### src/rtl/cpu_pkg.sv
// Shared CPU definitions: branch-op encodings, fetch FSM states, reset PC.
// Imported by the fetch unit, the branch resolver and the decoder.
package cpu_pkg;

  localparam logic [2:0] BR_OP_BR   = 3'b000;
  localparam logic [2:0] BR_OP_BMI  = 3'b001;
  localparam logic [2:0] BR_OP_BPL  = 3'b010;
  localparam logic [2:0] BR_OP_BZ   = 3'b011;
  localparam logic [2:0] BR_OP_NONE = 3'b100;

  typedef enum logic [1:0] {
    S_IDLE,
    S_FETCH,
    S_ISSUE,
    S_HALTED
  } ifu_state_e;

  localparam logic [31:0] RESET_PC_DEF = 32'h0;

endpackage

### src/rtl/branch_resolver.sv
// Next-PC computation: pc+4, or pc+4+sext(offset)<<2 when the branch is taken.
// Ports: pc, instr, br_op, imm_sel, rs_val in; next_pc, taken out. ADDR_W > 28.
module branch_resolver
  import cpu_pkg::*;
#(
  parameter int ADDR_W = 32,
  parameter int DATA_W = 32
) (
  input  logic [ADDR_W-1:0] pc,
  input  logic [DATA_W-1:0] instr,
  input  logic [2:0]        br_op,
  input  logic              imm_sel,
  input  logic [DATA_W-1:0] rs_val,
  output logic [ADDR_W-1:0] next_pc,
  output logic              taken
);

  logic [25:0]       imm;
  logic [ADDR_W-1:0] off;
  logic [ADDR_W-1:0] seq;
  logic              rs_neg;
  logic              rs_zero;
  logic              unused_hi;

  assign unused_hi = ^instr[DATA_W-1:26];
  assign rs_neg    = rs_val[DATA_W-1];
  assign rs_zero   = (rs_val == '0);

  always_comb begin
    imm = imm_sel ? instr[25:0]
                  : {{10{instr[15]}}, instr[15:0]};
    off = {{(ADDR_W-28){imm[25]}}, imm, 2'b00};
    seq = pc + ADDR_W'(4);
    taken = 1'b0;
    unique case (1'b1)
      (br_op == BR_OP_BR):  taken = 1'b1;
      (br_op == BR_OP_BMI): taken = rs_neg;
      (br_op == BR_OP_BPL): taken = !rs_neg && !rs_zero;
      (br_op == BR_OP_BZ):  taken = rs_zero;
      default:              taken = 1'b0;
    endcase
    next_pc = taken ? seq + off : seq;
  end

endmodule

### src/rtl/instr_fetch_unit.sv
// Fetch/PC stage: req/ack instruction fetch, issue hold, next-PC select, halt.
// Ports: start, imem_* handshake, instr/instr_valid, exec_done + branch ctrl, pc, halted, retired.
module instr_fetch_unit
  import cpu_pkg::*;
#(
  parameter int               ADDR_W   = 32,
  parameter int               DATA_W   = 32,
  parameter logic [ADDR_W-1:0] RESET_PC = ADDR_W'(RESET_PC_DEF)
) (
  input  logic              clk,
  input  logic              rst_n,
  input  logic              start,
  output logic              imem_req,
  output logic [ADDR_W-1:0] imem_addr,
  input  logic [DATA_W-1:0] imem_rdata,
  input  logic              imem_ack,
  output logic [DATA_W-1:0] instr,
  output logic              instr_valid,
  input  logic              exec_done,
  input  logic              upd_pc,
  input  logic [2:0]        br_op,
  input  logic              imm_sel,
  input  logic [DATA_W-1:0] rs_val,
  output logic [ADDR_W-1:0] pc,
  output logic              halted,
  output logic [31:0]       retired
);

  ifu_state_e        state_q, state_d;
  logic [ADDR_W-1:0] pc_q, pc_d;
  logic [DATA_W-1:0] instr_q, instr_d;
  logic [31:0]       retired_q, retired_d;
  logic [ADDR_W-1:0] br_next;
  logic              unused_taken;

  branch_resolver #(
    .ADDR_W (ADDR_W),
    .DATA_W (DATA_W)
  ) u_br (
    .pc      (pc_q),
    .instr   (instr_q),
    .br_op   (br_op),
    .imm_sel (imm_sel),
    .rs_val  (rs_val),
    .next_pc (br_next),
    .taken   (unused_taken)
  );

  always_ff @(posedge clk or negedge rst_n) begin
    if (!rst_n) begin
      state_q   <= S_IDLE;
      pc_q      <= RESET_PC;
      instr_q   <= '0;
      retired_q <= '0;
    end else begin
      state_q   <= state_d;
      pc_q      <= pc_d;
      instr_q   <= instr_d;
      retired_q <= retired_d;
    end
  end

  always_comb begin
    state_d   = state_q;
    pc_d      = pc_q;
    instr_d   = instr_q;
    retired_d = retired_q;
    unique case (state_q)
      S_IDLE: begin
        if (start) state_d = S_FETCH;
      end
      S_FETCH: begin
        if (imem_ack) begin
          instr_d = imem_rdata;
          state_d = S_ISSUE;
        end
      end
      S_ISSUE: begin
        if (exec_done) begin
          retired_d = retired_q + 32'd1;
          if (!upd_pc) begin
            state_d = S_HALTED;
          end else begin
            pc_d    = br_next;
            state_d = S_FETCH;
          end
        end
      end
      S_HALTED: ;
      default: state_d = S_IDLE;
    endcase
  end

  // Outputs decode straight from state so reset drops the request at once.
  assign imem_req    = (state_q == S_FETCH);
  assign imem_addr   = pc_q;
  assign instr       = instr_q;
  assign instr_valid = (state_q == S_ISSUE);
  assign halted      = (state_q == S_HALTED);
  assign pc          = pc_q;
  assign retired     = retired_q;

endmodule
### config.mk
export PLATFORM = asap7
export DESIGN_NAME = instr_fetch_unit
export DESIGN_NICKNAME = d
export VERILOG_FILES = /design/src/rtl/cpu_pkg.sv /design/src/rtl/branch_resolver.sv /design/src/rtl/instr_fetch_unit.sv
export SDC_FILE = /design/constraint.sdc
export NUM_CORES = 1
export LEC_CHECK = 0
export ABC_AREA = 1
export BUFFER_PORTS_ARGS = -buffer_cell BUFx2_ASAP7_75t_R
export CAP_MARGIN = 20
export CORE_AREA = 1 1 32.6 20.2
export CORNER = TC
export CTS_CLUSTER_DIAMETER = 50
export CTS_CLUSTER_SIZE = 40
export DETAILED_ROUTE_END_ITERATION = 12
export DIE_AREA = 0 0 33.6 21.2
export PLACE_DENSITY = 0.42
export SYNTH_ARGS = -nofsm -noshare
export SYNTH_HDL_FRONTEND = slang
export SYNTH_HIERARCHICAL = 1
export SYNTH_MINIMUM_KEEP_SIZE = 0
export SYNTH_SLANG_ARGS = --single-unit
### constraint.sdc
# times in ps, capacitances in fF
create_clock -name clk -period 936 [get_ports clk]
set_clock_uncertainty 5 [all_clocks]
set_input_delay 93.6 -clock clk [delete_from_list [all_inputs] [get_ports clk]]
set_output_delay 93.6 -clock clk [all_outputs]
set_load 0.5 [all_outputs]
### asap7_excerpts/config.mk
# Some lines of asap7/config.mk
# The design's config.mk overrides what is set with ?=.
export DONT_USE_CELLS          = *x1p*_ASAP7* *xp*_ASAP7*
export DONT_USE_CELLS          += SDF* ICG*
export IO_PLACER_H             ?= M4
export IO_PLACER_V             ?= M5
export MIN_ROUTING_LAYER       ?= M2
export MIN_CLK_ROUTING_LAYER   ?= M4
export MAX_ROUTING_LAYER       ?= M7
### asap7_excerpts/tech.lef
# Some lines of asap7/lef/asap7_tech_1x_201209.lef
LAYER M1
  TYPE ROUTING ;
  DIRECTION VERTICAL ;
  PITCH 0.036 ;
  WIDTH 0.018 ;
END M1
LAYER M2
  TYPE ROUTING ;
  DIRECTION HORIZONTAL ;
  WIDTH 0.018 ;
  PITCH 0.045 0.036 ;
END M2
LAYER M3
  TYPE ROUTING ;
  DIRECTION VERTICAL ;
  PITCH 0.036 ;
  WIDTH 0.018 ;
END M3
LAYER M4
  TYPE ROUTING ;
  DIRECTION HORIZONTAL ;
  PITCH 0.048 ;
  WIDTH 0.024 ;
END M4
LAYER M5
  TYPE ROUTING ;
  DIRECTION VERTICAL ;
  PITCH 0.048 ;
  WIDTH 0.024 ;
END M5
LAYER M6
  TYPE ROUTING ;
  DIRECTION HORIZONTAL ;
  PITCH 0.064 ;
  WIDTH 0.032 ;
END M6
LAYER M7
  TYPE ROUTING ;
  DIRECTION VERTICAL ;
  PITCH 0.064 ;
  WIDTH 0.032 ;
  TYPE ROUTING ;
  DIRECTION VERTICAL ;
END M7
# Some lines of asap7/lef/asap7sc7p5t_28_R_1x_220121a.lef
SITE asap7sc7p5t
  CLASS CORE ;
  SIZE 0.054 BY 0.270 ;
END asap7sc7p5t
### asap7_excerpts/setRC.tcl
# Some lines of asap7/setRC.tcl
# kohm/um and fF/um, for estimates until the routed wires are extracted.
set_layer_rc -layer M2 -resistance 4.62311E-02 -capacitance 1.84542E-01
set_layer_rc -layer M3 -resistance 3.63251E-02 -capacitance 1.53955E-01
set_layer_rc -layer M4 -resistance 2.03083E-02 -capacitance 1.89434E-01
set_layer_rc -layer M5 -resistance 1.93005E-02 -capacitance 1.71593E-01
set_layer_rc -layer M6 -resistance 1.18619E-02 -capacitance 1.76146E-01
set_layer_rc -layer M7 -resistance 1.25311E-02 -capacitance 1.47030E-01
set_wire_rc -signal -resistance 3.23151E-02 -capacitance 1.73323E-01
set_wire_rc -clock -resistance 5.13971E-02 -capacitance 1.44549E-01
### asap7_excerpts/cells.lib
/* Excerpt of the cell library that the flow read, with its values unchanged. Cells: for some kinds
   of gate, the type with the most total area after synthesis of the first run. Some cells of the
   worst setup path after synthesis of the first run are included. Some of that path's arcs have
   their delay table, with only the index points near the path's slews and loads. All files have the
   units and conditions of the first. Everything else is left out. */
/* asap7/lib/NLDM/asap7sc7p5t_INVBUF_RVT_TT_nldm_220122.lib.gz */
library (asap7sc7p5t_INVBUF_RVT_TT_nldm_211120) {
  delay_model : table_lookup;
  capacitive_load_unit (1,ff);
  leakage_power_unit : "1pW";
  time_unit : "1ps";
  voltage_unit : "1V";
  nom_temperature : 25;
  nom_voltage : 0.7;
  operating_conditions (PVT_0P7V_25C) {
    process : 1;
    temperature : 25;
    voltage : 0.7;
  }
  lu_table_template (delay_template_7x7_x1) {
    variable_1 : input_net_transition;
    variable_2 : total_output_net_capacitance;
  }
  cell (INVx1_ASAP7_75t_R) {
    area : 0.04374;
    pin (Y) {
      direction : output;
      function : "!A";
      timing () {
        related_pin : "A";
        timing_sense : negative_unate;
        timing_type : combinational;
        cell_fall (delay_template_7x7_x1) {
          index_1 ("10, 20, 40");
          index_2 ("2.88, 5.76, 11.52");
          values ( \
            "14.8368, 24.1492, 42.761", \
            "18.4017, 27.697, 46.399", \
            "24.5832, 35.049, 53.655" \
          );
        }
      }
    }
    pin (A) {
      direction : input;
      capacitance : 0.619928;
    }
  }
}
/* asap7/lib/NLDM/asap7sc7p5t_OA_RVT_TT_nldm_211120.lib.gz */
library (asap7sc7p5t_OA_RVT_TT_nldm_211120) {
  lu_table_template (delay_template_7x7_x1) {
    variable_1 : input_net_transition;
    variable_2 : total_output_net_capacitance;
  }
  cell (OAI21x1_ASAP7_75t_R) {
    area : 0.11664;
    pin (Y) {
      direction : output;
      function : "(!A1 * !A2) + (!B)";
      timing () {
        related_pin : "A1";
        timing_sense : negative_unate;
        timing_type : combinational;
        cell_fall (delay_template_7x7_x1) {
          index_1 ("10, 20");
          index_2 ("1.44, 2.88");
          values ( \
            "10.9496, 15.1471", \
            "12.9974, 17.48" \
          );
        }
      }
    }
    pin (A1) {
      direction : input;
      capacitance : 1.1124;
    }
    pin (A2) {
      direction : input;
      capacitance : 0.952497;
    }
    pin (B) {
      direction : input;
      capacitance : 1.25069;
    }
  }
}
/* asap7/lib/NLDM/asap7sc7p5t_SEQ_RVT_TT_nldm_220123.lib */
library (asap7sc7p5t_SEQ_RVT_TT_nldm_220123) {
  cell (DFFASRHQNx1_ASAP7_75t_R) {
    area : 0.37908;
    leakage_power () {
      value : 288.555;
    }
    pin (QN) {
      direction : output;
      function : "IQN";
    }
    pin (CLK) {
      direction : input;
      capacitance : 0.462899;
    }
    pin (D) {
      direction : input;
      capacitance : 0.561679;
    }
    pin (RESETN) {
      direction : input;
      capacitance : 0.73979;
    }
    pin (SETN) {
      direction : input;
      capacitance : 1.07945;
    }
    ff (IQN,IQNN) {
      clear : "!SETN";
      clocked_on : "CLK";
      next_state : "!D";
      preset : "!RESETN";
    }
  }
}
/* asap7/lib/NLDM/asap7sc7p5t_SIMPLE_RVT_TT_nldm_211120.lib.gz */
library (asap7sc7p5t_SIMPLE_RVT_TT_nldm_211120) {
  lu_table_template (delay_template_7x7_x1) {
    variable_1 : input_net_transition;
    variable_2 : total_output_net_capacitance;
  }
  cell (NAND2x1_ASAP7_75t_R) {
    area : 0.08748;
    leakage_power () {
      value : 91.2355;
    }
    pin (Y) {
      direction : output;
      function : "(!A) + (!B)";
    }
    pin (A) {
      direction : input;
      capacitance : 0.990183;
    }
    pin (B) {
      direction : input;
      capacitance : 0.990331;
    }
  }
  cell (NAND2x2_ASAP7_75t_R) {
    area : 0.1458;
    pin (Y) {
      direction : output;
      function : "(!A) + (!B)";
      timing () {
        related_pin : "B";
        timing_sense : negative_unate;
        timing_type : combinational;
        cell_rise (delay_template_7x7_x1) {
          index_1 ("20, 40, 80");
          index_2 ("1.44, 2.88, 5.76, 11.52, 23.04");
          values ( \
            "13.4508, 16.9193, 22.8014, 34.3481, 57.3793", \
            "17.9853, 22.6464, 30.0821, 42.0118, 64.8345", \
            "24.4276, 30.8978, 40.9095, 56.0028, 79.8764" \
          );
        }
      }
    }
    pin (A) {
      direction : input;
      capacitance : 1.92205;
    }
    pin (B) {
      direction : input;
      capacitance : 2.03952;
    }
  }
  cell (NOR2x1_ASAP7_75t_R) {
    area : 0.08748;
    leakage_power () {
      value : 82.0628;
    }
    pin (Y) {
      direction : output;
      function : "(!A * !B)";
    }
    pin (A) {
      direction : input;
      capacitance : 1.00136;
    }
    pin (B) {
      direction : input;
      capacitance : 1.01718;
    }
  }
  cell (NOR2x2_ASAP7_75t_R) {
    area : 0.1458;
    pin (Y) {
      direction : output;
      function : "(!A * !B)";
      timing () {
        related_pin : "A";
        timing_sense : negative_unate;
        timing_type : combinational;
        cell_fall (delay_template_7x7_x1) {
          index_1 ("40, 80");
          index_2 ("5.76, 11.52");
          values ( \
            "27.9938, 37.7915", \
            "37.7358, 50.7992" \
          );
        }
      }
    }
    pin (A) {
      direction : input;
      capacitance : 1.93079;
    }
    pin (B) {
      direction : input;
      capacitance : 2.05083;
    }
  }
  cell (XOR2x2_ASAP7_75t_R) {
    area : 0.16038;
    leakage_power () {
      value : 239.295;
    }
    pin (Y) {
      direction : output;
      function : "(A * !B) + (!A * B)";
    }
    pin (A) {
      direction : input;
      capacitance : 0.920837;
    }
    pin (B) {
      direction : input;
      capacitance : 0.972031;
    }
  }
}
Yosys cells after proc, flatten, opt, wreduce, memory -nomap -nowiden --
Index checks and enable logic that the tools add are counted.
Storage, ports and cells: register bits after elaboration 98, input port bits 74, output and inout port bits 131
Operators by class: $add $sub $neg 3, eq/ne operators 9, multiplexer cells 8, reductions and logical operators 11
Operator list (number):
- adder 32 x 1 -> 32 bit, second input constant | 1
- adder 32 x 3 -> 32 bit, second input constant | 1
- adder 32 bit | 1
- logical NOT 32 bit | 1
- 2-to-1 mux 32 bit | 1
- 2-to-1 mux 26 bit | 1
- 2-to-1 mux 2 bit | 4
- equality test 3 x 2 -> 1 bit, second input constant | 2
- one-hot mux 2 bit (3 select lines) | 1
- equality test 2 bit, second input constant | 2
- != test 2 x 1 -> 1 bit, second input constant | 2
- one-hot mux 1 bit (4 select lines) | 1
- AND reduction 2 bit | 2
- AND reduction 4 bit | 1
- equality test 3 x 1 -> 1 bit, second input constant | 1
- logical NOT 3 bit | 1
- AND reduction 3 bit | 1
- nonzero test 3 bit | 1
- equality test 2 x 1 -> 1 bit, second input constant | 1
- logical NOT 1 bit | 2
- logical NOT 2 bit | 1
- != test 2 bit, second input constant | 1
- logical AND 1 bit | 1

Logic depth before layout (Yosys ltp) --
Gate-level depths: netlist of the first run.
depth after elaboration 5, mapped depth 21, depth with buffers taken out 20

Modules after synthesis --
Netlist of the first run, hierarchy kept.
Modules (own cells, without submodules):
- instr_fetch_unit | times used 1, cells each 549, area an instance 76.793 um^2, sequential area each 37.150 um^2
- branch_resolver | times used 1, cells each 723, area an instance 71.748 um^2, sequential area each 0.000 um^2

Worst setup path before layout of the first run --
Ideal clock, no wire load.
path kind register -> register, start reg pc_q[5] (netlist: imem_addr[5]), end reg pc_q[31] (netlist: imem_addr[31]), setup time 18.8 ps, arrival 478.0 ps, data required time 912.2 ps, setup slack 434.2 ps, stages on the path, launching flop included 20, clock period less this slack 501.8 ps, path through DFFASRHQNx1 > INVx1 > NAND2x1 > NOR2x2 > NAND2x2 > NOR2x2 > NAND2x2 > OAI21x1 > AOI21x1 > NOR2x2 > NOR2x2 > NAND2x2 > INVx2 > NAND2x2 > NOR2x1 > NOR2x1 > AOI21x1 > OAI21x1 > NAND2x2 > AO21x2
Between the ends: longest elaborated chain between the ends 3
Ends and longest elaborated chain:
- start: declaration | RTL line instr_fetch_unit.sv:30 | logic [ADDR_W-1:0] pc_q, pc_d;
- start signal: assignment | RTL line instr_fetch_unit.sv:57 | pc_q <= pc_d;
- adder 32 x 3 -> 32 bit (*) | RTL line branch_resolver.sv:33 | seq = pc + ADDR_W'(4);
- adder 32 bit | RTL line branch_resolver.sv:42 | next_pc = taken ? seq + off : seq;
- 2-to-1 mux 32 bit (*) | RTL line branch_resolver.sv:42
- named net br_next[31] | RTL line instr_fetch_unit.sv:33 | logic [ADDR_W-1:0] br_next;
Mark *: on every way through the listed nets, which the timed path passes. The rest lies on a longest branch. A chain may end at the register's enable or synchronous reset.

Worst setup path in the final report of the first run --
start reg instr_q[15] (netlist: instr[15]), end reg pc_q[30] (netlist: imem_addr[30])
Between the ends: longest elaborated chain between the ends 3
Ends and longest elaborated chain:
- start: declaration | RTL line instr_fetch_unit.sv:31 | logic [DATA_W-1:0] instr_q, instr_d;
- start signal: assignment | RTL line instr_fetch_unit.sv:58 | instr_q <= instr_d;
- 2-to-1 mux 26 bit | RTL line branch_resolver.sv:30 | imm = imm_sel ? instr[25:0]
- adder 32 bit | RTL line branch_resolver.sv:42
- 2-to-1 mux 32 bit | RTL line branch_resolver.sv:42
- named net br_next[30] | RTL line instr_fetch_unit.sv:33
The timed path passes the listed nets, and every way through them passes these cells.

Use of the excerpt's cells after synthesis of the first run --
Instances and area:
- DFFASRHQNx1 | number 98, area of all instances 37.150 um^2
- NOR2x1 | number 221, area of all instances 19.333 um^2
- NAND2x1 | number 161, area of all instances 14.084 um^2
- XOR2x2 | number 66, area of all instances 10.585 um^2
- INVx1 | number 218, area of all instances 9.535 um^2
- OAI21x1 | number 78, area of all instances 9.098 um^2
- NOR2x2 | number 16, area of all instances 2.333 um^2
- NAND2x2 | number 11, area of all instances 1.604 um^2
- types not in the excerpt (29) | number 403, area of all instances 44.819 um^2
- all cells | number 1272, area of all instances 148.541 um^2

Slew, load and delay along the worst setup path after synthesis of the first run --
Ideal clock, no wire load.
Start of the path: path kind register -> register, clock arrival at the launching flip-flop 0.0 ps
Arc by arc:
- DFFASRHQNx1 | arc CLK to QN, edges rise to rise, input transition 0.0 ps, load 1.58 fF, cell delay 55.6 ps, output arrival 55.6 ps
- INVx1 | arc A to Y, edges rise to fall, input transition 27.6 ps, load 5.81 fF, cell delay 30.7 ps, output arrival 86.3 ps
- NAND2x1 | arc A to Y, edges fall to rise, input transition 42.7 ps, load 3.00 fF, cell delay 33.5 ps, output arrival 119.7 ps
- NOR2x2 | arc B to Y, edges rise to fall, input transition 39.0 ps, load 12.94 fF, cell delay 38.6 ps, output arrival 158.3 ps
- NAND2x2 | arc B to Y, edges fall to rise, input transition 52.3 ps, load 7.89 fF, cell delay 38.2 ps, output arrival 196.5 ps
- NOR2x2 | arc A to Y, edges rise to fall, input transition 46.8 ps, load 8.79 fF, cell delay 35.1 ps, output arrival 231.6 ps
- NAND2x2 | arc B to Y, edges fall to rise, input transition 41.5 ps, load 3.10 fF, cell delay 23.5 ps, output arrival 255.1 ps
- OAI21x1 | arc A2 to Y, edges rise to fall, input transition 25.7 ps, load 2.76 fF, cell delay 18.7 ps, output arrival 273.8 ps
- AOI21x1 | arc A1 to Y, edges fall to rise, input transition 30.8 ps, load 4.13 fF, cell delay 29.8 ps, output arrival 303.6 ps
- NOR2x2 | arc B to Y, edges rise to fall, input transition 43.8 ps, load 4.47 fF, cell delay 24.1 ps, output arrival 327.7 ps
- NOR2x2 | arc A to Y, edges fall to rise, input transition 27.3 ps, load 5.34 fF, cell delay 23.2 ps, output arrival 350.9 ps
- NAND2x2 | arc B to Y, edges rise to fall, input transition 32.8 ps, load 2.75 fF, cell delay 15.4 ps, output arrival 366.3 ps
- INVx2 | arc A to Y, edges fall to rise, input transition 17.8 ps, load 2.91 fF, cell delay 14.1 ps, output arrival 380.4 ps
- NAND2x2 | arc A to Y, edges rise to fall, input transition 16.7 ps, load 2.95 fF, cell delay 12.4 ps, output arrival 392.8 ps
- NOR2x1 | arc B to Y, edges fall to rise, input transition 17.9 ps, load 1.02 fF, cell delay 13.2 ps, output arrival 406.0 ps
- NOR2x1 | arc B to Y, edges rise to fall, input transition 15.9 ps, load 0.96 fF, cell delay 11.6 ps, output arrival 417.6 ps
- AOI21x1 | arc A2 to Y, edges fall to rise, input transition 14.4 ps, load 1.11 fF, cell delay 14.3 ps, output arrival 431.9 ps
- OAI21x1 | arc A1 to Y, edges rise to fall, input transition 17.7 ps, load 2.04 fF, cell delay 14.4 ps, output arrival 446.3 ps
- NAND2x2 | arc B to Y, edges fall to rise, input transition 23.6 ps, load 0.56 fF, cell delay 12.0 ps, output arrival 458.3 ps
- AO21x2 | arc A1 to Y, edges rise to rise, input transition 12.3 ps, load 0.56 fF, cell delay 19.7 ps, output arrival 478.0 ps
At the end point: arrival 478.0 ps, data required time 912.2 ps, setup slack 434.2 ps

==> results of run 1 <==
## cell families after synthesis
| family | synth area share |
|---|---|
| flops | 0.250 |
| compound gates | 0.190 |
| buf+inv | 0.107 |
| simple gates | 0.361 |
| fa+ha+maj | 0.00452 |
| xor+xnor | 0.0868 |
| other cells | 0.000294 |
## flip-flops by register name (all words and copies together), names as in the netlist
signal / count
imem_addr: 32
retired: 32
instr: 32
state_q: 2
## power by group through the flow
stage	clock, W	sequential [W]	combinational [W]
6_report	0.0000932	0.000214	0.000934
5_1_grt	0.000102	0.000217	0.000986
4_1_cts	0.0000977	0.000214	0.000940
3_5_place_dp	0	0.000217	0.000937
3_3_place_gp	0	0.000217	0.000938
2_1_floorplan	0	0.000211	0.000780
## path summary, 6_finish.rpt
check                                    start            end
worst max-delay path                 instr[15]  imem_addr[30]
worst min-delay path                     rst_n      instr[21]
worst max register to register       instr[15]  imem_addr[30]
worst min register to register     retired[30]    retired[30]
max in group asynchronous                rst_n    retired[22]
min in group clk                imem_rdata[20]      instr[20]
## cell usage after synthesis
cell           n  area share
INVx1        218       0.064
AO21x2        28       0.019
XNOR2x2       10       0.011
BUFx12f        4      0.0071
BUFx6f         2      0.0020
BUFx2         48       0.024
XOR2x2        66       0.071
AND4x1         3      0.0021
OA21x2        17       0.012
INVx2          9      0.0035
NOR3x2         1      0.0020
NAND2x1      161       0.095
OAI22x1        2      0.0020
NOR2x2        16       0.016
TIEHIx1        1     0.00029
OR4x1         10      0.0069
INVx5          1     0.00069
XNOR2x1        1      0.0012
NOR3x1        22       0.024
MAJx2          2      0.0018
NAND2x2       11       0.011
OR3x1          4      0.0024
OAI21x1       78       0.061
NAND3x2        3      0.0059
AND2x2        24       0.014
XOR2x1         3      0.0035
AOI22x1        1     0.00098
BUFx3         10      0.0059
NOR2x1       221        0.13
OR2x2          1     0.00059
AOI21x1       68       0.053
AO21x1        70       0.041
FAx1           2      0.0027
NAND3x1       40       0.043
AND3x1        15      0.0088
DFFASRHQNx1   98        0.25
INVx4          1     0.00059
## per-stage QoR
step,total power (W),hold slack [ps]
CTS,0.00125,22.7
global route,0.00130,15.0
finish,0.00124,21.3
global placement,0.00115,71.9
detailed placement,0.00115,71.1
floorplan,0.000991,64.6
## final cells by class
type                            instances  share of cell area
Clock inverter                          5             0.00368
Tie cell                               98              0.0251
Sequential cell                        98               0.218
Tap cell                              176              0.0301
Timing Repair Buffer                  209              0.0926
Clock buffer                           11              0.0115
Multi-Input combinational cell        880               0.559
Inverter                              229              0.0601
## metal layers
metal  wire (um)  GRT usage  vias up  part of all wire
M4           353     0.0279      132             0.081
M1             -          -     4299                 -
M7             0          0        -                 0
M3          1580      0.107      572              0.36
M5           103     0.0138        0             0.024
M6             0          0        0                 0
M2          2310      0.215     6388              0.53
==> metrics.md, run 1 <==
| Metric | Value |
|---|---|
| Yosys warns | 33 |
| Logic pwr share | 0.752 |
| Die Wd | 33.6 um |
| CP Capture Type | register |
| Leak | 115 nW |
| Die Area | ~710 um^2 |
| Sw Ratio | 0.514 |
| Max-cap viol count | 0 |
| Clock Pin Slew Worst Setup and Hold Paths | 25 ps |
| Total Wirelength | 4.34 mm |
| Post-synthesis sequential area ratio | 0.250 |
| Layout Area Growth over Synthesis | 14.8% |
| CTS Sinks | 98 |
| Min-delay worst type | input pin to async pin |
| TritonCTS Buffers | 9 |
| R2R setup slack | 366 ps |
| First-pass GRT wire length | 6.23 mm |
| Commonest non-fill, non-tap cell in the layout | NOR2x1 |
| Worst-path fanout max | 10 |
| Pre-CTS setup slack | 361 ps |
| ANT cells | 0 |
| Vias in the first global route | 9980 |
| GR Overflow Total | 0 |
| Critical Path, Cell by Cell | INVx1 > INVx1 > NOR2x1 > AO21x1 > INVx1 > OAI21x1 > NAND2x1 > NOR2x1 > NAND2x1 > NOR2x1 > NAND2x1 > NAND2x1 > OAI21x1 > NAND2x1 > AOI21x1 > AO21x2 |
| Design Area, Final | 171 um^2 |
| DRT Pass-1 Iters | 4 |
| Fillers | 2954 |
| Synth Instances | roughly 1.3k |
| Tcrit/Tclk final | 0.609 |
| Reg power frac | 0.172 |
| Tot GR Track Use | 0.0732 |
| Core area | 596 um^2 |
| Netlist cell types | 37 |
| Num rows | 70 |
| Avg Cell Area, Syn | around 0.12 um^2 |
| Crit Path Class | register to register |
| # Post-CTS Setup Buffers | 0 |
| Post_cts resized | 0 |
| Initial cell density of the core | 0.249 |
| Util after Layout | 0.286 |
| Final hold viol count | 0 |
| Outcome | completed |
| PwrDens | between 7000 and 8000 nW/um^2 |
| Die height | between 20 and 25 um |
| Clock Latency Late Sink | 65 ps |
| P_int | 0.000603 W |
| Iteration-0 DRC Markers | 209 |
| CP peak stage delay | about 73 ps |
| Mapped Area | 149 um^2 |
| Clk pwr share | 0.075 |
| Worst EP arrival | 607 ps |
| Fmax | around 1800 MHz |
| Via count | 11.4k |
| Non-Filler Instances | 1706 |
| Reg2Reg Depth | 16 |
| Stages on the worst setup path | 16 |
| Register bit total from synthesis | 98 |
| Vias/cell | roughly 6.7 |
| WP data required | 973 ps |
| CTS tree | built |
| H-Tree Level Count | 3 |
| CP dominant cell by count | NAND2x1 |
| Setup TNS | 0 ps |
| Top delay family on crit path | simple AND/OR/NAND/NOR gates |
| Buffer depth of the longest clock path | 2 |
| WP buf/inv | 3 |
| Post-DP Area | about 170 um^2 |
| Drc violations | 0 |
| Net Sw Power | 0.000638 W |
| Area of the multi-input gates | 95.4 um^2 |
| Fraction of layout cells with a size suffix above 1 | 0.271 |
| Routability Congestion | 0.579 |
| I/O pin total | 205 |
| Rel. slew slack | 0.273 |
| DP Cell Count | 1689 |
| Hold-fix buffers, CTS | 0 |
| Nets@finish | 1601 |
| Min Clock Period, post-route | 570 ps |
| Clock root cell | BUFx8 |
| IO buf count | 204 |
| Final WS setup | 366 ps |
| Crit-path slowest cell | INVx1 |
| Sequential Area | roughly 37 um^2 |
| CP startpoint kind | register |
| Final setup fails | 0 |
| Final ANT Viol Nets | 0 |
| Peak VDD IR | 1.39 mV |
| Largest net degree at the start of global routing | 76 |
| Pins Over Slew Limit | 0 |
| Half-perimeter wire length after placement | 3.61 mm |
| Most frequent cells in the layout | NOR2x1 (221), INVx1 (218), BUFx2 (203) |
| Worst-Margin Slew | 233 ps |
| Drt wl/cell | around 2.5 um |
| RSZ-0062 raised after global routing | false |
Power figures use the tool's default switching activity.
==> run 2, diff against run 1 <==
- ABC_AREA: 1 -> 0
- CORE_AREA: 1 1 32.6 20.2 -> 1 1 30.2 18.8
- DIE_AREA: 0 0 33.6 21.2 -> 0 0 31.2 19.8
- clock period: 936 -> 530 ps (I/O delays scaled with it)
==> run 2 against run 1 <==
Compared with the run above: clock power up 83%; wire length down 15%; sequential share of layout area up 1.5 points; worst setup slack worse by 370 ps; sequential cell count unchanged; maximum frequency up 6.2%; count of clock-buffer cells in the layout down 2; the flow now finishes with violations (negative setup slack); worst hold slack worse by 17 ps; largest power group unchanged; critical path type unchanged; sequential power up 46%; highest routed layer unchanged; via count down 9.5%; core utilization up 2.5 points; area after synthesis down 15%.
==> metrics.md, run 2 <==
| Metric | Value |
|---|---|
| WP data required | ~570 ps |
| Reg-to-reg endpoint | imem_addr[21] |
| Core area | 512 um^2 |
| CP Capture Type | register |
| Initial cell density of the core | 0.247 |
| Final setup fails | 6 |
| Final hold viol count | 0 |
| Drc violations | 0 |
| M4 wire length | 295 um |
| Top_reg_cell synth | DFFASRHQNx1 |
| Critical Path, Cell by Cell | INVx2 > XNOR2x2 > FAx1 > FAx1 > INVx1 > OA31x2 > AOI21x1 > AO221x1 > OR3x1 > AO21x1 > AO21x2 > AO21x2 > XNOR2x2 > NAND2x1 > XNOR2x2 > AO21x1 |
| Clock Latency Late Sink | about 63 ps |
| Area leader, netlist | DFFASRHQNx1 |
| Synth Instances | roughly 1000 |
| Via count | 10.3k |
| Reg2reg start | imem_addr[2] |
| Drt wl/cell | about 2.4 um |
| Commonest non-fill, non-tap cell in the layout | BUFx2 |
| Rel. slew slack | 0.432 |
| Yosys warns | 33 |
| Util after Layout | 0.312 |
| CP peak stage delay | 67 ps |
| Worst EP arrival | 576 ps |
| CP startpoint kind | register |
| Post-synthesis compound-gate area fraction | 0.185 |
| Outcome | finished with violations |
| Simple-gate share of the synthesized area | 0.252 |
| Leak | 122 nW |
| Peak VDD IR | 2.65 mV |
| RSZ-0062 raised after global routing | true |
| Register bit total from synthesis | between 90 and 100 |
| XOR/XNOR share of the synthesized area | 0.160 |
| Crit Path Class | register to register |
| Avg Cell Area, Syn | 0.127 um^2 |
| R2R setup slack | -7 ps |
| Min-delay src | imem_rdata[31] |
| Area contributors post-synth | DFFASRHQNx1 (29%), XNOR2x2 (12%), AO21x1 (7.5%) |
| CTS Sinks | between 90 and 100 |
| Crit-path slowest cell | DFFASRHQNx1 |
| Most common cell in the synthesized netlist | INVx1 |
| Max-cap viol count | 0 |
| Synth top cells by count | INVx1 (129), AO21x1 (109), DFFASRHQNx1 (98), XNOR2x2 (91), NOR2x1 (82) |
| Design Power | 0.00192 W |
| Hold path endpoint | instr[31] |
| TritonCTS Buffers | 9 |
| Worst-path fanout max | 4 |
| Half-perimeter wire length after placement | roughly 3.0 mm |
| ANT cells | 0 |
| PwrDens | about 12000 nW/um^2 |
| M2 WL | 1.86 mm |
| Post-synthesis sequential area ratio | 0.293 |
| CTS tree | built |
| Largest net degree at the start of global routing | 52 |
| Die Area | just over 600 um^2 |
| Hold Crit Depth | 2 |
| Pre-CTS setup slack | -6.25 ps |
| Tcrit/Tclk final | 1.01 |
| Adder-cell share of the synthesized area | 0.0208 |
| Worst-Margin Slew | 182 ps |
| DP Cell Count | 1476 |
| Tot GR Track Use | 0.0709 |
| Non-Filler Instances | about 1.5k |
| Nets@finish | 1425 |
| Clock root cell | BUFx8 |
| CP dominant cell by count | XNOR2x2 |
| Die Wd | between 30 and 40 um |
| Reg2Reg Depth | 16 |
| H-Tree Level Count | 3 |
| Vias/cell | 6.79 |
| Final ANT Viol Nets | 0 |
| Layout Area Growth over Synthesis | 26.0% |
| Fraction of layout cells with a size suffix above 1 | 0.451 |
| Total Wirelength | 3.69 mm |
| Num rows | 65 |
| GR Overflow Total | 0 |
| Fillers | 2552 |
| Netlist cell types | 48 |
| DRT Pass-1 Iters | 4 |
| Most frequent cells in the layout | BUFx2 (216), INVx1 (126), AO21x1 (105) |
| Vias in the first global route | between 8k and 9k |
| Fmax | approximately 1900 MHz |
| Pins Over Slew Limit | 0 |
| Failing checks | negative setup slack |
| Die height | 19.8 um |
| Clock Pin Slew Worst Setup and Hold Paths | ~22 ps |
| Buffer depth of the longest clock path | 2 |
| Asr flop ratio synth | 1.00 |
| Min Clock Period, post-route | around 540 ps |
| M3 wire length | 1.37 mm |
| Synth top area share | 0.293 |
| Mapped Area | 127 um^2 |
| I/O pin total | 205 |
| Routability Congestion | 0.582 |
| IO buf count | 204 |
| Hold slack | about 4.3 ps |
| Final WS setup | -6.51 ps |
| Largest family of logic cells by synthesized area | simple AND/OR/NAND/NOR gates |
| Min-delay worst type | input pin to register |
| Iteration-0 DRC Markers | 226 |
| First-pass GRT wire length | 5.30 mm |
[run 2: area by class of cell]
class,instances,area [um^2],area share
Clock buffer,9,1.57,0.00987
Inverter,129,5.69,0.0357
Clock inverter,7,1.71,0.0107
Sequential cell,98,37.1,0.233
Tap cell,163,4.75,0.0298
Tie cell,98,4.29,0.0269
Multi-Input combinational cell,695,79.0,0.495
Timing Repair Buffer,318,25.4,0.159
[run 2: logic make-up after synthesis]
logic type	Yosys count
xor+xnor	125
buf+inv	200
compound gates	216
flops	98
simple gates	334
other cells	1
fa+ha+maj	19
[run 2: worst max path at each step]
stage / from / endpoint / slack (ps) / cells past startpoint
3_5_place_dp: imem_addr[2] / imem_addr[21] / -6 / 18
2_1_floorplan: imem_addr[2] / imem_addr[21] / -34 / 16
6_report: imem_addr[2] / imem_addr[21] / -7 / 16
4_1_cts: imem_addr[2] / imem_addr[21] / -11 / 16
5_1_grt: imem_addr[2] / imem_addr[21] / -28 / 16
3_3_place_gp: imem_addr[2] / imem_addr[21] / -5 / 18
[run 2: what timing repair did]
action	CTS	global route
cloned	0	1
setup buffers	4	7
hold buffers	9	4
endpoints found under the setup margin	8	15
gates resized for setup	6	8
endpoints found under the hold margin	9	6
pin swaps	2	22
[run 2: where the power goes]
part / internal, W / switching (W)
Clock: 0.0000700 / 0.000101
Combinational: 0.000770 / 0.000663
Sequential: 0.000268 / 0.0000436
Total: 0.00111 / 0.000808
[run 2: critical path, delay by kind of cell (launching register included)]
| kind | cells | cell delay [ps] |
|---|---|---|
| AOI/OAI and AO/OA | 7 | 182 |
| xor gates and xnor gates | 3 | 102 |
| adders and majority gates | 2 | 70 |
| DFF | 1 | 67 |
| and+or+nand+nor | 2 | 46 |
| buffers and inverters | 2 | 46 |
[run 2: routing by layer]
layer  up-vias  GRT usage  part of all wire
M4         172     0.0234             0.080
M3         591      0.107              0.37
M2        5664      0.200              0.50
M7           -          0                 0
M5           0     0.0209             0.046
M1        3880          -                 -
M6           0          0                 0
[run 2: through the flow]
step / TNS (ps) / area [um^2]
floorplan: -181 / 131
global placement: -4.52 / 154
detailed placement: -13.5 / 154
CTS: -35.6 / 158
global route: -217 / 159
finish: -13.3 / 159
==> run 3, diff against run 2 <==
- BUFFER_PORTS_ARGS: -buffer_cell BUFx2_ASAP7_75t_R -> -buffer_cell BUFx4_ASAP7_75t_R
==> run 3 against run 2 <==
Compared with the run above: the run still ends with negative setup slack unresolved; register-to-register slack worse by 7 ps; core utilization grew 0.83 points; maximum frequency is 1.2% lower; first-iteration DRC count decreased by 20%; die area stayed put; worst setup slack got worse by 6.7 ps; wire length is 1.0% higher; worst hold slack improved by 4.3 ps; clock power about the same; count of clock-buffer cells in the layout is the same; non-clock buffer count shrank 14; final cell count is 0.99% lower; largest power group unchanged.
==> metrics.md, run 3 (synthesis results as in run 2) <==
| Metric | Value |
|---|---|
| Outcome | finished with violations |
| Failing checks | negative setup slack |
| Drt wl/cell | around 2.5 um |
| Pins Over Slew Limit | 0 |
| Worst EP arrival | a little under 600 ps |
| Die height | approximately 20 um |
| CP Capture Type | register |
| Hold Crit Depth | 2 |
| Clock Latency Late Sink | 64 ps |
| Final WS setup | -13.3 ps |
| Sequential Area | 37.1 um^2 |
| Setup TNS | -74.4 ps |
| Drc violations | 0 |
| Min-delay src | imem_rdata[11] |
| Crit Path Class | register to register |
| Peak VDD IR | 3.33 mV |
| Worst-Margin Slew | 232 ps |
| Via count | 10.2k |
| Area of the multi-input gates | about 79 um^2 |
| WP data required | 568 ps |
| Nets@finish | 1410 |
| Vias/cell | ~6.8 |
| Hold-fix buffers, CTS | 0 |
| Max-cap viol count | 0 |
| Hold slack | 8.57 ps |
| Fmax | 1840 MHz |
| First-pass GRT wire length | approximately 5.4 mm |
| Half-perimeter wire length after placement | 3.00 mm |
| CTS tree | built |
| CTS Sinks | between 90 and 100 |
| Hold path endpoint | instr[11] |
| Clock Pin Slew Worst Setup and Hold Paths | between 20 and 30 ps |
| Final hold viol count | 0 |
| Tot GR Track Use | 0.0723 |
| Fraction of layout cells with a size suffix above 1 | 0.443 |
| Die Wd | around 31 um |
| H-Tree Level Count | 3 |
| Post-DP Area | between 150 and 200 um^2 |
| Largest net degree at the start of global routing | between 70 and 80 |
| Fillers | 2447 |
| Iteration-0 DRC Markers | 181 |
| Core area | 512 um^2 |
| Most frequent cells in the layout | BUFx4 (204), INVx1 (126), AO21x1 (106) |
| Design Area, Final | 164 um^2 |
| Reg2Reg Depth | 15 |
| Tcrit/Tclk final | 1.03 |
| Initial cell density of the core | 0.247 |
| Vias in the first global route | approximately 9.1k |
| Reg-to-reg endpoint | imem_addr[30] |
| Rel. slew slack | 0.276 |
| Total Wirelength | 3.73 mm |
| R2R setup slack | -13 ps |
| GR Overflow Total | 0 |
| Commonest non-fill, non-tap cell in the layout | BUFx4 |
| Min-delay worst type | input pin to register |
| Routability Congestion | 0.573 |
| Worst-path fanout max | 12 |
| Leak | 132 nW |
| Buffer depth of the longest clock path | 2 |
| Clock root cell | BUFx8 |
| Final ANT Viol Nets | 0 |
| Num rows | 65 |
| DRT Pass-1 Iters | 3 |
| PwrDens | 12100 nW/um^2 |
| Layout Area Growth over Synthesis | 29.3% |
| ANT cells | 0 |
| Die Area | 618 um^2 |
| CP startpoint kind | register |
| Reg2reg start | imem_addr[2] |
| RSZ-0062 raised after global routing | true |
| IO buf count | 204 |
| I/O pin total | a little over 200 |
| TritonCTS Buffers | 9 |
| Min Clock Period, post-route | 543 ps |
| Final setup fails | 11 |
[run 3: cell types whose count changed in the layout (fill, tap and decap cells not counted), sizes merged]
cell	delta
BUF	-14
CKINVDC	-1
INV	+1
XNOR2	-1
[run 3: worst max-delay path by stage]
| stage | start | end | slack [ps] | cells past startpoint |
|---|---|---|---|---|
| 3_3_place_gp | imem_addr[2] | imem_addr[21] | -9 | 18 |
| 3_5_place_dp | imem_addr[2] | imem_addr[21] | -14 | 18 |
| 6_report | imem_addr[2] | imem_addr[30] | -13 | 15 |
| 2_1_floorplan | imem_addr[2] | imem_addr[21] | -34 | 16 |
| 4_1_cts | imem_addr[2] | imem_addr[21] | -15 | 16 |
| 5_1_grt | imem_addr[2] | imem_addr[21] | -33 | 16 |
[run 3: layout make-up]
class | count | share of cell area
clock buffers | 9 | 0.00962
clock inverters | 7 | 0.00917
inverters | 129 | 0.0347
multi-input cells | 694 | 0.480
flip-flops and latches | 98 | 0.227
well taps | 163 | 0.0290
tie cells | 98 | 0.0262
repair buffers | 304 | 0.185
[run 3: per-stage QoR]
| step | power, W | instances | util | setup WS, ps |
|---|---|---|---|---|
| after floorplan | 0.00138 | 1090 | - | -33.6 |
| after global placement | 0.00180 | 1480 | 0.312 | -9.43 |
| after detailed placement | 0.00180 | 1480 | 0.312 | -13.7 |
| after CTS | 0.00198 | 1500 | 0.319 | -15.5 |
| after global routing | 0.00207 | 1502 | 0.320 | -33.1 |
| final | 0.00199 | 1502 | 0.320 | -13.3 |
[run 3: routing by layer]
metal  wire [um]  track usage  part of all wire
M6             0            0                 0
M5           148       0.0164             0.040
M4           302       0.0319             0.081
M2          1890        0.200              0.51
M3          1390        0.110              0.37
M7             0            0                 0
[run 3: critical path, stage by stage (launching register included)]
cell         delay, ps
DFFASRHQNx1         67
INVx2               16
BUFx6f              20
AND5x2              49
BUFx4f              35
AND5x1              50
XOR2x2              32
AO21x1              24
AO32x1              31
AO21x1              34
AO211x2             30
AO221x1             33
XNOR2x2             31
AND2x2              22
XNOR2x1             21
AO21x1              18
[run 3: what timing repair did]
action | in CTS | in global routing
resized for setup | 6 | 5
pin swaps | 16 | 18
setup buffers | 4 | 3
endpoints found under the setup margin | 12 | 16
[run 3: where the power goes]
| group | internal [W] | switching [W] |
|---|---|---|
| Sequential | 0.000268 | 0.0000428 |
| Combinational | 0.000832 | 0.000670 |
| Clock | 0.0000700 | 0.000104 |
